[config.mk]
export PLATFORM = ihp-sg13g2
export DESIGN_NAME = imm_extend_unit
export DESIGN_NICKNAME = d
export VERILOG_FILES = /design/src/rtl/imm_extend_unit.sv
export SDC_FILE = /design/constraint.sdc
export NUM_CORES = 1
export LEC_CHECK = 0
export ABC_CLOCK_PERIOD_IN_PS = 1400
export BUFFER_PORTS_ARGS = -buffer_cell sg13g2_buf_1
export CAP_MARGIN = 10
export CORE_MARGIN = 22
export CORE_UTILIZATION = 60
export CTS_BUF_LIST = sg13g2_buf_16
export DETAILED_ROUTE_END_ITERATION = 16
export MAX_ROUTING_LAYER = Metal4
export PLACE_DENSITY = 0.95
export SYNTH_ARGS = -nofsm -noshare
export SYNTH_HDL_FRONTEND = slang
export SYNTH_SLANG_ARGS = --single-unit
[constraint.sdc]
create_clock -name clk -period 1.4 [get_ports clk]
set_input_delay 0 -clock clk [delete_from_list [all_inputs] [get_ports clk]]
set_output_delay 0 -clock clk [all_outputs]
set_load 0.01 [all_outputs]
[src/rtl/imm_extend_unit.sv]
// Immediate extender (sign / zero / upper / branch-offset) feeding a small
// result FIFO with ready/valid handshakes on both sides.
module imm_extend_unit #(
    parameter int IN_W  = 16,
    parameter int OUT_W = 32,
    parameter int DEPTH = 2,
    localparam int LVL_W = $clog2(DEPTH + 1),
    localparam int PTR_W = (DEPTH > 1) ? $clog2(DEPTH) : 1
) (
    input  logic             clk,
    input  logic             rst_n,
    input  logic             in_valid,
    output logic             in_ready,
    input  logic [IN_W-1:0]  word_in,
    input  logic [1:0]       mode,
    input  logic             flush,
    output logic             out_valid,
    input  logic             out_ready,
    output logic [OUT_W-1:0] extend_word,
    output logic [LVL_W-1:0] level
);
    localparam int PAD = OUT_W - IN_W;

    logic [OUT_W-1:0] mem [DEPTH];
    logic [PTR_W-1:0] wr_ptr_reg, rd_ptr_reg;
    logic [LVL_W-1:0] level_reg;
    logic [OUT_W-1:0] sext_word, ext_word;
    logic             push, pop;

    always_comb begin
        sext_word = {{PAD{word_in[IN_W-1]}}, word_in};
        ext_word  = '0;
        unique case (mode)
            2'b00:   ext_word = sext_word;
            2'b01:   ext_word = {{PAD{1'b0}}, word_in};
            2'b10:   ext_word = {word_in, {PAD{1'b0}}};
            default: ext_word = {sext_word[OUT_W-3:0], 2'b00};
        endcase
    end

    // in_ready looks only at registered occupancy, never at out_ready.
    assign in_ready    = (level_reg < LVL_W'(DEPTH));
    assign out_valid   = (level_reg != '0);
    assign push        = in_valid && in_ready;
    assign pop         = out_valid && out_ready;
    assign level       = level_reg;
    assign extend_word = out_valid ? mem[rd_ptr_reg] : '0;

    function automatic logic [PTR_W-1:0] next_ptr(input logic [PTR_W-1:0] p);
        return (p == PTR_W'(DEPTH - 1)) ? '0 : p + PTR_W'(1);
    endfunction

    // Payload storage needs no reset: it is only visible while level is nonzero.
    always_ff @(posedge clk) begin
        if (push)
            mem[wr_ptr_reg] <= ext_word;
    end

    always_ff @(posedge clk or negedge rst_n) begin
        if (!rst_n) begin
            wr_ptr_reg <= '0;
            rd_ptr_reg <= '0;
            level_reg  <= '0;
        end else if (flush) begin
            wr_ptr_reg <= '0;
            rd_ptr_reg <= '0;
            level_reg  <= '0;
        end else begin
            if (push)
                wr_ptr_reg <= next_ptr(wr_ptr_reg);
            if (pop)
                rd_ptr_reg <= next_ptr(rd_ptr_reg);
            if (push && !pop)
                level_reg <= level_reg + LVL_W'(1);
            else if (pop && !push)
                level_reg <= level_reg - LVL_W'(1);
        end
    end
endmodule

# Word-level counts from Yosys, hierarchy flattened
# Memory sizes are Yosys's and may differ from the RTL's.
# Cells that the tools add are included.
[classes]
n_addsub = 4
n_mul = 0
div_mod_pow = 0
order_cmp = 1
eq_ne = 2
n_shift = 0
n_mux = 13
bitwise_logic = 0
n_reduce_logical = 11
[ops]
columns = ["cell", "n"]
rows = [
  ["$pmux 32 s3", 1],
  ["$mux 32", 1],
  ["$mux 1", 8],
  ["$mux 2", 3],
  ["$reduce_bool 2->1", 3],
  ["$logic_and 1x1->1", 4],
  ["$reduce_bool 3->1", 1],
  ["$add 1x1->1 const B", 2],
  ["$add 2x1->2 const B", 1],
  ["$eq 2x1->1 const B", 1],
  ["$eq 2x2->1 const B", 1],
  ["$logic_not 1->1", 2],
  ["$logic_not 2->1", 1],
  ["$lt 2x2->1 const B", 1],
  ["$sub 2x1->2 const B", 1],
]
[word_totals]
reg_bits = 4
latch_bits = 0
ramBits = 64
romBits = 0
inputBits = 23
word_cells = 35
mem_count = 1
[memory_table]
columns = ["memory", "depth", "width", "read_ports", "rd_ports_with_merged_regs", "wr", "line", "source"]
rows = [
  ["mem", 2, 32, 1, 0, 1, "24", "logic [OUT_W-1:0] mem [DEPTH];"],
]

# Longest topological paths before layout
# Gate-level depths: netlist of run 1.
[logic_depth]
word_depth = 7
ltp_mapped = 6
depth_no_buf = 3

# Worst setup path before layout of run 1
# Ideal clock, no wire load.
[synth_path]
kind = "reg2reg"
startpoint = "reg level_reg[1] (netlist: level[1])"
endpoint = "mem mem[0][0]"
setup_time_ps = 122
arrival_time_ps = 879
required_time_ps = 1278
setup_slack_ps = 399
path_stages_with_launch = 6
synth_period_minus_slack_ps = 1001
cell_sequence = "dfrbpq_1 -> nand2b_1 -> buf_4 -> nor2_2 -> buf_8 -> mux2_1"
[synth_via]
elab_chain_cells = 4
[synth_lines]
columns = ["item", "line", "source"]
rows = [
  ["start, declared", "26", "logic [LVL_W-1:0] level_reg;"],
  ["start signal, assigned", "74", "level_reg <= level_reg + LVL_W'(1);"],
  ["start signal, assigned", "76", "level_reg <= level_reg - LVL_W'(1);"],
  ["$lt 2x2->1", "42", "assign in_ready = (level_reg < LVL_W'(DEPTH));"],
  ["$logic_and 1x1->1", "44", "assign push = in_valid && in_ready;"],
  ["$mux 1", "55", "if (push)"],
  ["$mux 1 (not written as such)", "56", "mem[wr_ptr_reg] <= ext_word;"],
  ["end, declared", "24", ""],
]
# No other way between the ends.

# Final worst setup path of run 1
[layout_path]
startpoint = "reg rd_ptr_reg"
endpoint = "out extend_word[18]"
[layout_via]
elab_chain_cells = 2
[layout_lines]
columns = ["item", "line", "source"]
rows = [
  ["start, declared", "25", "logic [PTR_W-1:0] wr_ptr_reg, rd_ptr_reg;"],
  ["start signal, assigned", "72", "rd_ptr_reg <= next_ptr(rd_ptr_reg);"],
  ["$mem_v2 2x32", "n/a", ""],
  ["$mux 32", "47", "assign extend_word = out_valid ? mem[rd_ptr_reg] : '0;"],
  ["end, declared", "19", "output logic [OUT_W-1:0] extend_word,"],
]
# No other way between the ends.

==> results of run 1 <==
==> cell families (layout without fill, tap and decap cells) <==
| group | Yosys count | in the layout |
|---|---|---|
| compound gates | 97 | 97 |
| xor+xnor | 1 | 1 |
| buf+inv | 36 | 144 |
| flops | 68 | 68 |
| mux | 65 | 65 |
| other cells | 1 | 64 |
| simple gates | 94 | 94 |
==> cells in the mapped netlist <==
library cell	number	area, µm²
dfrbpq_1	68	3330
mux2_1	65	1180
nand2_1	48	348
o21ai_1	48	435
a21oi_1	34	308
nand2b_1	34	308
a22oi_1	15	163
buf_1	15	109
buf_2	12	109
buf_4	4	58.1
inv_1	4	21.8
nor2b_1	4	36.3
nor2_1	3	21.8
and2_1	1	9.07
buf_8	1	23.6
nand3b_1	1	12.7
nor2_2	1	10.9
nor2b_2	1	12.7
or2_1	1	9.07
tiehi	1	7.26
xor2_1	1	14.5
==> power breakdown <==
group	switching, mW	internal, mW
combinational	0.362	0.335
sequential	0.143	3.13
clock	0.693	1.77
==> path summary, 6_finish.rpt <==
path | startpoint | endpoint | slack [ns] | cells after the start
worst min register to register | mem[1][11] | mem[1][11] | 0.29 | 2
max in group asynchronous | rst_n | level[1] | 1.34 | 1
worst max register to register | level[1] | mem[0][16] | 0.24 | 4
min in group clk | in_valid | level[1] | 0.06 | 3
worst min-delay path | rst_n | rd_ptr_reg | 0.04 | 1
worst max-delay path | rd_ptr_reg | extend_word[18] | 0.23 | 6
==> area by class of cell <==
class	instances	share of cell area, %
Inverter	4	0.261
Clock buffer	17	9.24
Clock inverter	12	0.782
Timing Repair Buffer	111	9.87
Multi-Input combinational cell	257	34.4
Tie cell	64	5.56
Sequential cell	68	39.9
==> critical path: cells and delay by family, from the launching register on <==
family,cells,cell delay [ns]
simple gates,1,0.07
compound gates,1,0.11
buf+inv,4,0.55
flops,1,0.24
==> metal layers <==
metal	track usage [%]	part of all wire, %	vias up
Metal4	1.15	8.0	0
Metal1	-	-	1577
Metal2	25.0	55	1416
Metal5	-	0	-
Metal3	11.8	37	143
==> metrics by stage <==
| stage | worst slack [ns] | power (mW) | utilization (%) | hold WS [ns] | instances |
|---|---|---|---|---|---|
| floorplan | 0.399 | 3.73 | - | 0.0527 | 425 |
| global placement | 0.368 | 3.91 | 70.5 | 0.166 | 503 |
| detailed placement | 0.282 | 3.97 | 70.5 | 0.165 | 503 |
| CTS | 0.222 | 6.45 | 78.5 | 0.0183 | 533 |
| global route | 0.141 | 6.64 | 78.5 | 0.0287 | 533 |
| finish | 0.230 | 6.44 | 78.5 | 0.0401 | 533 |
==> what timing repair did <==
action / CTS / global route
hold endpoints to repair: 4 / 0
setup endpoints to repair: 0 / 0
hold buffers: 1 / 0
==> results.cfg, run 1 <==
[synth]
ys_types = 21
yosys.area_share.simple_pct = 11.8
synth_mux_area_share_pct = 18.1
syn_inst = 362
avgSynthCellArea_um2 = 18.0
synth-compound-area-share_pct = 13.9
seq_area_frac_synth_pct = 51.0
synthXorXnorAreaFrac_pct = 0.222
ys_ff_latch = 68
yosys_warnings = 1
synth_comb_area_leader = multiplexers
netlist_area_um2 = 6530

[timing]
max_freq_mhz = 855
fin_crit_sh_pct = 83.6
setup_tns_ns = 0
period_minus_slack_ns = 1.17
final_max_slew_viol_count = 0
rsz0062_at_grt = no
hold_viol_final = 0
worstMarginPinSlew_ns = 0.216
timing.slew.headroom_pct = 91.4
setup_viol = 0
fin_skew_ns = 0.00649
drv_fanout = 1

[final_layout]
nFillCells = 393
final_common_cell = buf_1
final_area_um2 = 8350
n_antenna_cell = 0
regArea_um2 = 3330
nets = 546
drive_gt1_share_pct = 4.50
multiInputGateArea_um2 = 2870
final_cell_mix = buf_1 (105), dfrbpq_1 (68), mux2_1 (65), tiehi (64)
largest_reg_flops = 64
syn_to_final_growth_pct = 27.8

[status]
status = finished, violations left
violations = max-fanout violations

[clock_tree]
cts_root_buf = buf_16
ctsResizeCount = 0
clockBufferDepth = 2
clk_pin_slew_worst_paths_ns = 0.02
cts_setup_buffers = 0
clock-sinks = 68
cts-buffers-inserted = 17
cts_tree = done
htreeDepth = 4
clk_latency_ns = 0.21

[routing]
drc_errors = 0
wirelength_mm = 13.9
via_per_inst = 5.88
initialDrtViolationCount = 220
wl_metal2_mm = 7.59
first_pass_iters = 4
wl_per_cell_um = 26.1
ant_nets = 0
wl_metal3_mm = 5.22
wl_metal4_mm = 1.12
vias = 3136

[floorplan]
die_w_um = 148
design.die.area_um2 = 22000
taps = 0
die_y_um = 148
start_util_pct = 61.4
io_pins = 59
row_count = 27
fp.coreArea_um2 = 10600

[place]
dp_hpwl_mm = 10.6
dpl_cell_area_um2 = 7500
port_buffers = 58
place.gp.congestion = 0.612

[global_route]
grt_pass1_wl_mm = 21.5
grt_max_degree = 17
grt_pass1_vias = 3109
grt_use_total_pct = 12.6
grt_overflow_total = 0
antenna_found_initial = 0

[worst_setup_path]
critPathLaunchType = flop
slowest_delay_ns = 0.24
cp_slowest_cell = dfrbpq_1
cp-end-kind = output port
cp_data_required_time_ns = 1.40
path_class = reg -> out
arrival_ns = 1.17
crit_chain = buf_2 -> buf_2 -> buf_1 -> nand2_1 -> a21oi_1 -> buf_1
cp_max_fo = 8

[flow_run]
cap_violations = 0

[power_and_ir_drop]
p_leak_nw = 214
ir_drop_uv = 6540
power.density_nw_per_um2 = 771

[hold_path]
worstHoldPathType = in -> async
No activity file was read; power rests on OpenSTA's default activity.
==> inputs of run 2 (changes only) <==
ABC_AREA = 1   (was default)
ABC_CLOCK_PERIOD_IN_PS = 1050   (was 1400)
CORE_UTILIZATION = 51   (was 60)
PLACE_DENSITY = 0.9   (was 0.95)
clock period = 1.05 ns   (was 1.4 ns; I/O delays follow)
==> run 2 against run 1 <==
Against the previous run:
- the run still ends with max-fanout violations unresolved
- sequential cell count unchanged
- via count is 2.2% higher
- critical endpoint is now mem[0][2]
- count of clock-buffer cells in the layout unchanged
==> results.cfg, run 2 <==
[status]
status = finished, violations left
violations = max-fanout violations

[power_and_ir_drop]
p_sw_share_pct = 19.9
ir_drop_uv = 18700
power.density_nw_per_um2 = 1060
p_leak_nw = 285
p_int_mw = 6.96
combPwrFrac_pct = 11.9
clkPwrFrac_pct = 38.0
seqPwrFrac_pct = 50.0
p_sw_mw = 1.73

[worst_setup_path]
critPathLaunchType = flop
cp_max_fo = 7
cp_data_required_time_ns = 1.12
cp-end-kind = flop
path_class = reg -> reg
arrival_ns = 1.08

[timing]
fin_crit_sh_pct = 96.8
drv_fanout = 1
hold_viol_final = 0
worstMarginPinSlew_ns = 0.186
period_minus_slack_ns = 1.02
fin_skew_ns = 0.00359
final_max_slew_viol_count = 0
max_freq_mhz = 984
setup_viol = 0
timing.slew.headroom_pct = 92.6

[final_layout]
drive_gt1_share_pct = 11.6
n_antenna_cell = 0
nets = 580
largest_reg_flops = 64
fin_util_pct = 70.5
final_common_cell = buf_1
final_cell_mix = buf_1 (83), o21ai_1 (66), dfrbpq_1 (65), tiehi (64), inv_1 (63)
fin_cells = 567
syn_to_final_growth_pct = 32.6
final_area_um2 = 8200

[synth]
synthFlopType = dfrbpq_1
netlist_top_cells_count = dfrbpq_1 (68), o21ai_1 (66), a21oi_1 (60)
seq_area_frac_synth_pct = 53.9
yosysTopAreaCell = dfrbpq_1
avgSynthCellArea_um2 = 16.1
netlist.area_leader.share_pct = 53.9
netlist_area_um2 = 6180
synthTopCellsByArea = dfrbpq_1 (54%), o21ai_1 (9.7%), a21oi_1 (8.8%), mux2_1 (4.7%), inv_1 (4.7%)
synth.most_common_cell = dfrbpq_1
ys_ff_latch = 68
yosys_warnings = 1
ys_types = 21
syn_inst = 385

[hold_path]
worstHoldPathType = in -> async

[global_route]
antenna_found_initial = 0
grt_pass1_wl_mm = 20.5
grt_use_total_pct = 11.0
grt_pass1_vias = 3155
grt_max_degree = 17
grt_overflow_total = 0

[floorplan]
row_count = 28
fp.coreArea_um2 = 11600
design.die.area_um2 = 23700
die_y_um = 154
die_w_um = 154
taps = 0
start_util_pct = 53.1
io_pins = 59

[routing]
via_per_inst = 5.65
initialDrtViolationCount = 179
ant_nets = 0
wirelength_mm = 13.6
vias = 3206
drc_errors = 0
wl_per_cell_um = 24.0
first_pass_iters = 4

[place]
dpl_cell_area_um2 = 7210
port_buffers = 58
dp_hpwl_mm = 10.1
dp_cells = 535
place.gp.congestion = 0.613

[clock_tree]
clk_latency_ns = 0.21
clock-sinks = 68
cts-buffers-inserted = 17
htreeDepth = 4
clockBufferDepth = 2
clk_pin_slew_worst_paths_ns = 0.02
cts_tree = done
cts_root_buf = buf_16

[flow_run]
cap_violations = 0
run 2: area by class of cell:
class / count / area (µm²)
repair buffers: 115 / 992
clock buffers: 17 / 771
flip-flops and latches: 68 / 3340
inverters: 57 / 343
multi-input cells: 234 / 2230
tie cells: 64 / 464
fillers: 487 / 3430
clock inverters: 12 / 65.3
run 2: cell families after synthesis:
| group | synth area share (%) |
|---|---|
| flip-flops | 53.9 |
| buffers and inverters | 10.3 |
| AO/OA/AOI/OAI | 21.8 |
| multiplexers | 4.70 |
| AND/OR/NAND/NOR | 9.16 |
| other | 0.117 |
run 2: final timing paths:
check                           startpoint         end  slack (ns)  cells after the start
worst min register to register  mem[1][16]  mem[1][16]        0.30                      2
min in group clk                word_in[1]   mem[0][1]        0.03                      3
max in group asynchronous            rst_n  wr_ptr_reg        0.99                      1
worst max-delay path              level[1]   mem[0][2]        0.03                      7
worst max register to register    level[1]   mem[0][2]        0.03                      7
worst min-delay path                 rst_n    level[1]        0.03                      1
run 2: critical path, stage by stage (launching register included):
cell      delay (ns)
dfrbpq_2        0.20
inv_4           0.04
nand2_2         0.11
nor2_2          0.09
buf_2           0.13
buf_1           0.14
nor2_1          0.06
a21oi_1         0.10
run 2: metal layers:
| metal | global-route usage, % | wire length (µm) | part of all wire, % |
|---|---|---|---|
| Metal4 | 0.505 | 1000 | 7.3 |
| Metal5 | - | 0 | 0 |
| Metal3 | 10.3 | 5140 | 38 |
| Metal2 | 22.3 | 7480 | 55 |
run 2: what timing repair did:
action,CTS,global route
endpoints found under the hold margin,5,0
gates cloned,0,0
endpoints found under the setup margin,23,67
hold buffers,2,0
setup buffers,0,1
pin swaps,0,2
resized for setup,11,25
run 2: power by group through the flow:
stage	logic [mW]	clock network, mW	registers [mW]
2_1_floorplan	0.642	0	4.29
3_5_place_dp	0.950	0	4.36
5_1_grt	1.15	3.45	4.38
4_1_cts	0.999	3.34	4.34
6_report	1.03	3.30	4.35
3_3_place_gp	0.904	0	4.34
run 2: through the flow:
stage | power (mW) | setup TNS, ns | hold slack, ns | setup slack [ns]
2_1_floorplan | 4.94 | 0 | 0.0527 | 0.134
3_3_place_gp | 5.24 | 0 | 0.169 | 0.104
3_5_place_dp | 5.31 | 0 | 0.172 | 0.0344
4_1_cts | 8.68 | 0 | 0.00420 | 0.0121
5_1_grt | 8.98 | -0.0484 | 0.0181 | -0.0200
6_report | 8.68 | 0 | 0.0335 | 0.0341
==> inputs of run 3 (changes only) <==
ABC_AREA = 0   (was 1)
CORE_UTILIZATION = 52   (was 51)
==> run 3 against run 2 <==
Against the previous run:
- the run still ends with max-fanout violations unresolved
- via count is 4.4% lower
- global-route usage decreased by 0.39 points
- clock skew grew 0.0012 ns
- critical path depth fell by 2
- core utilization is 0.95 points lower
- sequential share of layout area fell by 1.6 points
- wire length shrank 1.7%
- register-to-register slack improved by 0.02 ns
- largest cell class unchanged
==> results.cfg, run 3 (synthesis results as in run 1) <==
[status]
status = finished, violations left
violations = max-fanout violations

[routing]
drc_errors = 0
vias = 3066
wirelength_mm = 13.4
via_per_inst = 5.72
wl_per_cell_um = 25.0
initialDrtViolationCount = 228
first_pass_iters = 5
ant_nets = 0

[place]
dp_cells = 503
dpl_cell_area_um2 = 7530
place.gp.congestion = 0.643
port_buffers = 58
pre_cts_ws_ns = -0.0273
dp_hpwl_mm = 10.6

[worst_setup_path]
arrival_ns = 1.08
cp-end-kind = flop
cp_max_fo = 8
path_class = reg -> reg
cp_data_required_time_ns = 1.13
r2r_slack_ns = 0.05
rr_worst_depth = 5
critPathLaunchType = flop

[clock_tree]
htreeDepth = 4
clockBufferDepth = 2
cts_tree = done
cts_root_buf = buf_16
clk_pin_slew_worst_paths_ns = 0.02
clock-sinks = 68
clk_latency_ns = 0.21
cts-buffers-inserted = 17

[final_layout]
final_area_um2 = 8520
largest_reg_flops = 64
fin_cells = 536
syn_to_final_growth_pct = 30.5
final_common_cell = buf_1
nets = 549
n_antenna_cell = 0
final_cell_mix = buf_1 (80), dfrbpq_1 (67), mux2_1 (65), tiehi (64)
drive_gt1_share_pct = 10.4

[floorplan]
row_count = 29
design.die.area_um2 = 24400
fp.coreArea_um2 = 12300
taps = 0
die_w_um = 156
die_y_um = 156
start_util_pct = 53.3
io_pins = 59

[global_route]
grt_max_degree = 17
antenna_found_initial = 0
grt_use_total_pct = 10.6
grt_pass1_wl_mm = 20.3
grt_pass1_vias = 3072
grt_overflow_total = 0

[timing]
max_freq_mhz = 1000
drv_fanout = 1
hold_viol_final = 0
finalWorstSetupSlack_ns = 0.0532
setup_viol = 0
worstMarginPinSlew_ns = 0.195
setup_tns_ns = 0
final_max_slew_viol_count = 0
timing.slew.headroom_pct = 92.2
hold_ws_ns = 0.0343
fin_crit_sh_pct = 94.9
fin_skew_ns = 0.00481
period_minus_slack_ns = 0.997

[power_and_ir_drop]
power.density_nw_per_um2 = 1010
p_leak_nw = 301
ir_drop_uv = 17000

[hold_path]
worstHoldPathType = in -> async

[flow_run]
cap_violations = 0
[run 3: final timing paths]
check	startpoint	end
worst min register to register	mem[1][15]	mem[1][15]
worst max register to register	level[1]	mem[0][6]
worst max-delay path	level[1]	mem[0][6]
min in group clk	in_valid	level[1]
worst min-delay path	rst_n	rd_ptr_reg
max in group asynchronous	rst_n	wr_ptr_reg
[run 3: final cells by class]
cell class / instances / area (µm²)
inverter: 4 / 21.8
clock inverter: 12 / 65.3
timing repair buffer: 114 / 983
multi-input combinational: 257 / 2880
clock buffer: 17 / 771
tie: 64 / 464
sequential: 68 / 3330
fill: 545 / 3740
[run 3: timing repair]
| action | in CTS | in global routing |
|---|---|---|
| setup endpoints to repair | 26 | 30 |
| setup buffers | 1 | 2 |
| gates resized for setup | 12 | 22 |
| hold buffers | 1 | 0 |
| hold endpoints to repair | 4 | 0 |
[run 3: metal layers]
metal | wire length, µm | vias up | global-route usage (%)
Metal5 | 0 | - | -
Metal4 | 1110 | 0 | 0.593
Metal3 | 5330 | 129 | 10.7
Metal2 | 6950 | 1356 | 20.4
Metal1 | - | 1581 | -
[run 3: power breakdown]
group / internal (mW) / switching [mW] / total (mW)
registers: 4.17 / 0.192 / 4.36
clock network: 2.36 / 0.912 / 3.28
logic: 0.488 / 0.477 / 0.965
total: 7.03 / 1.58 / 8.61
[run 3: worst max-delay path, cell delays in order (launching register included)]
cell and delay, ns:
dfrbpq_1 0.18, nand2b_1 0.14, buf_1 0.16, buf_1 0.17, o21ai_1 0.14, o21ai_1 0.08
[run 3: per-stage QoR]
step / power [mW] / utilization [%]
2_1_floorplan: 4.98 / -
3_3_place_gp: 5.23 / 61.4
3_5_place_dp: 5.30 / 61.4
4_1_cts: 8.61 / 68.7
5_1_grt: 8.89 / 69.5
6_report: 8.61 / 69.5
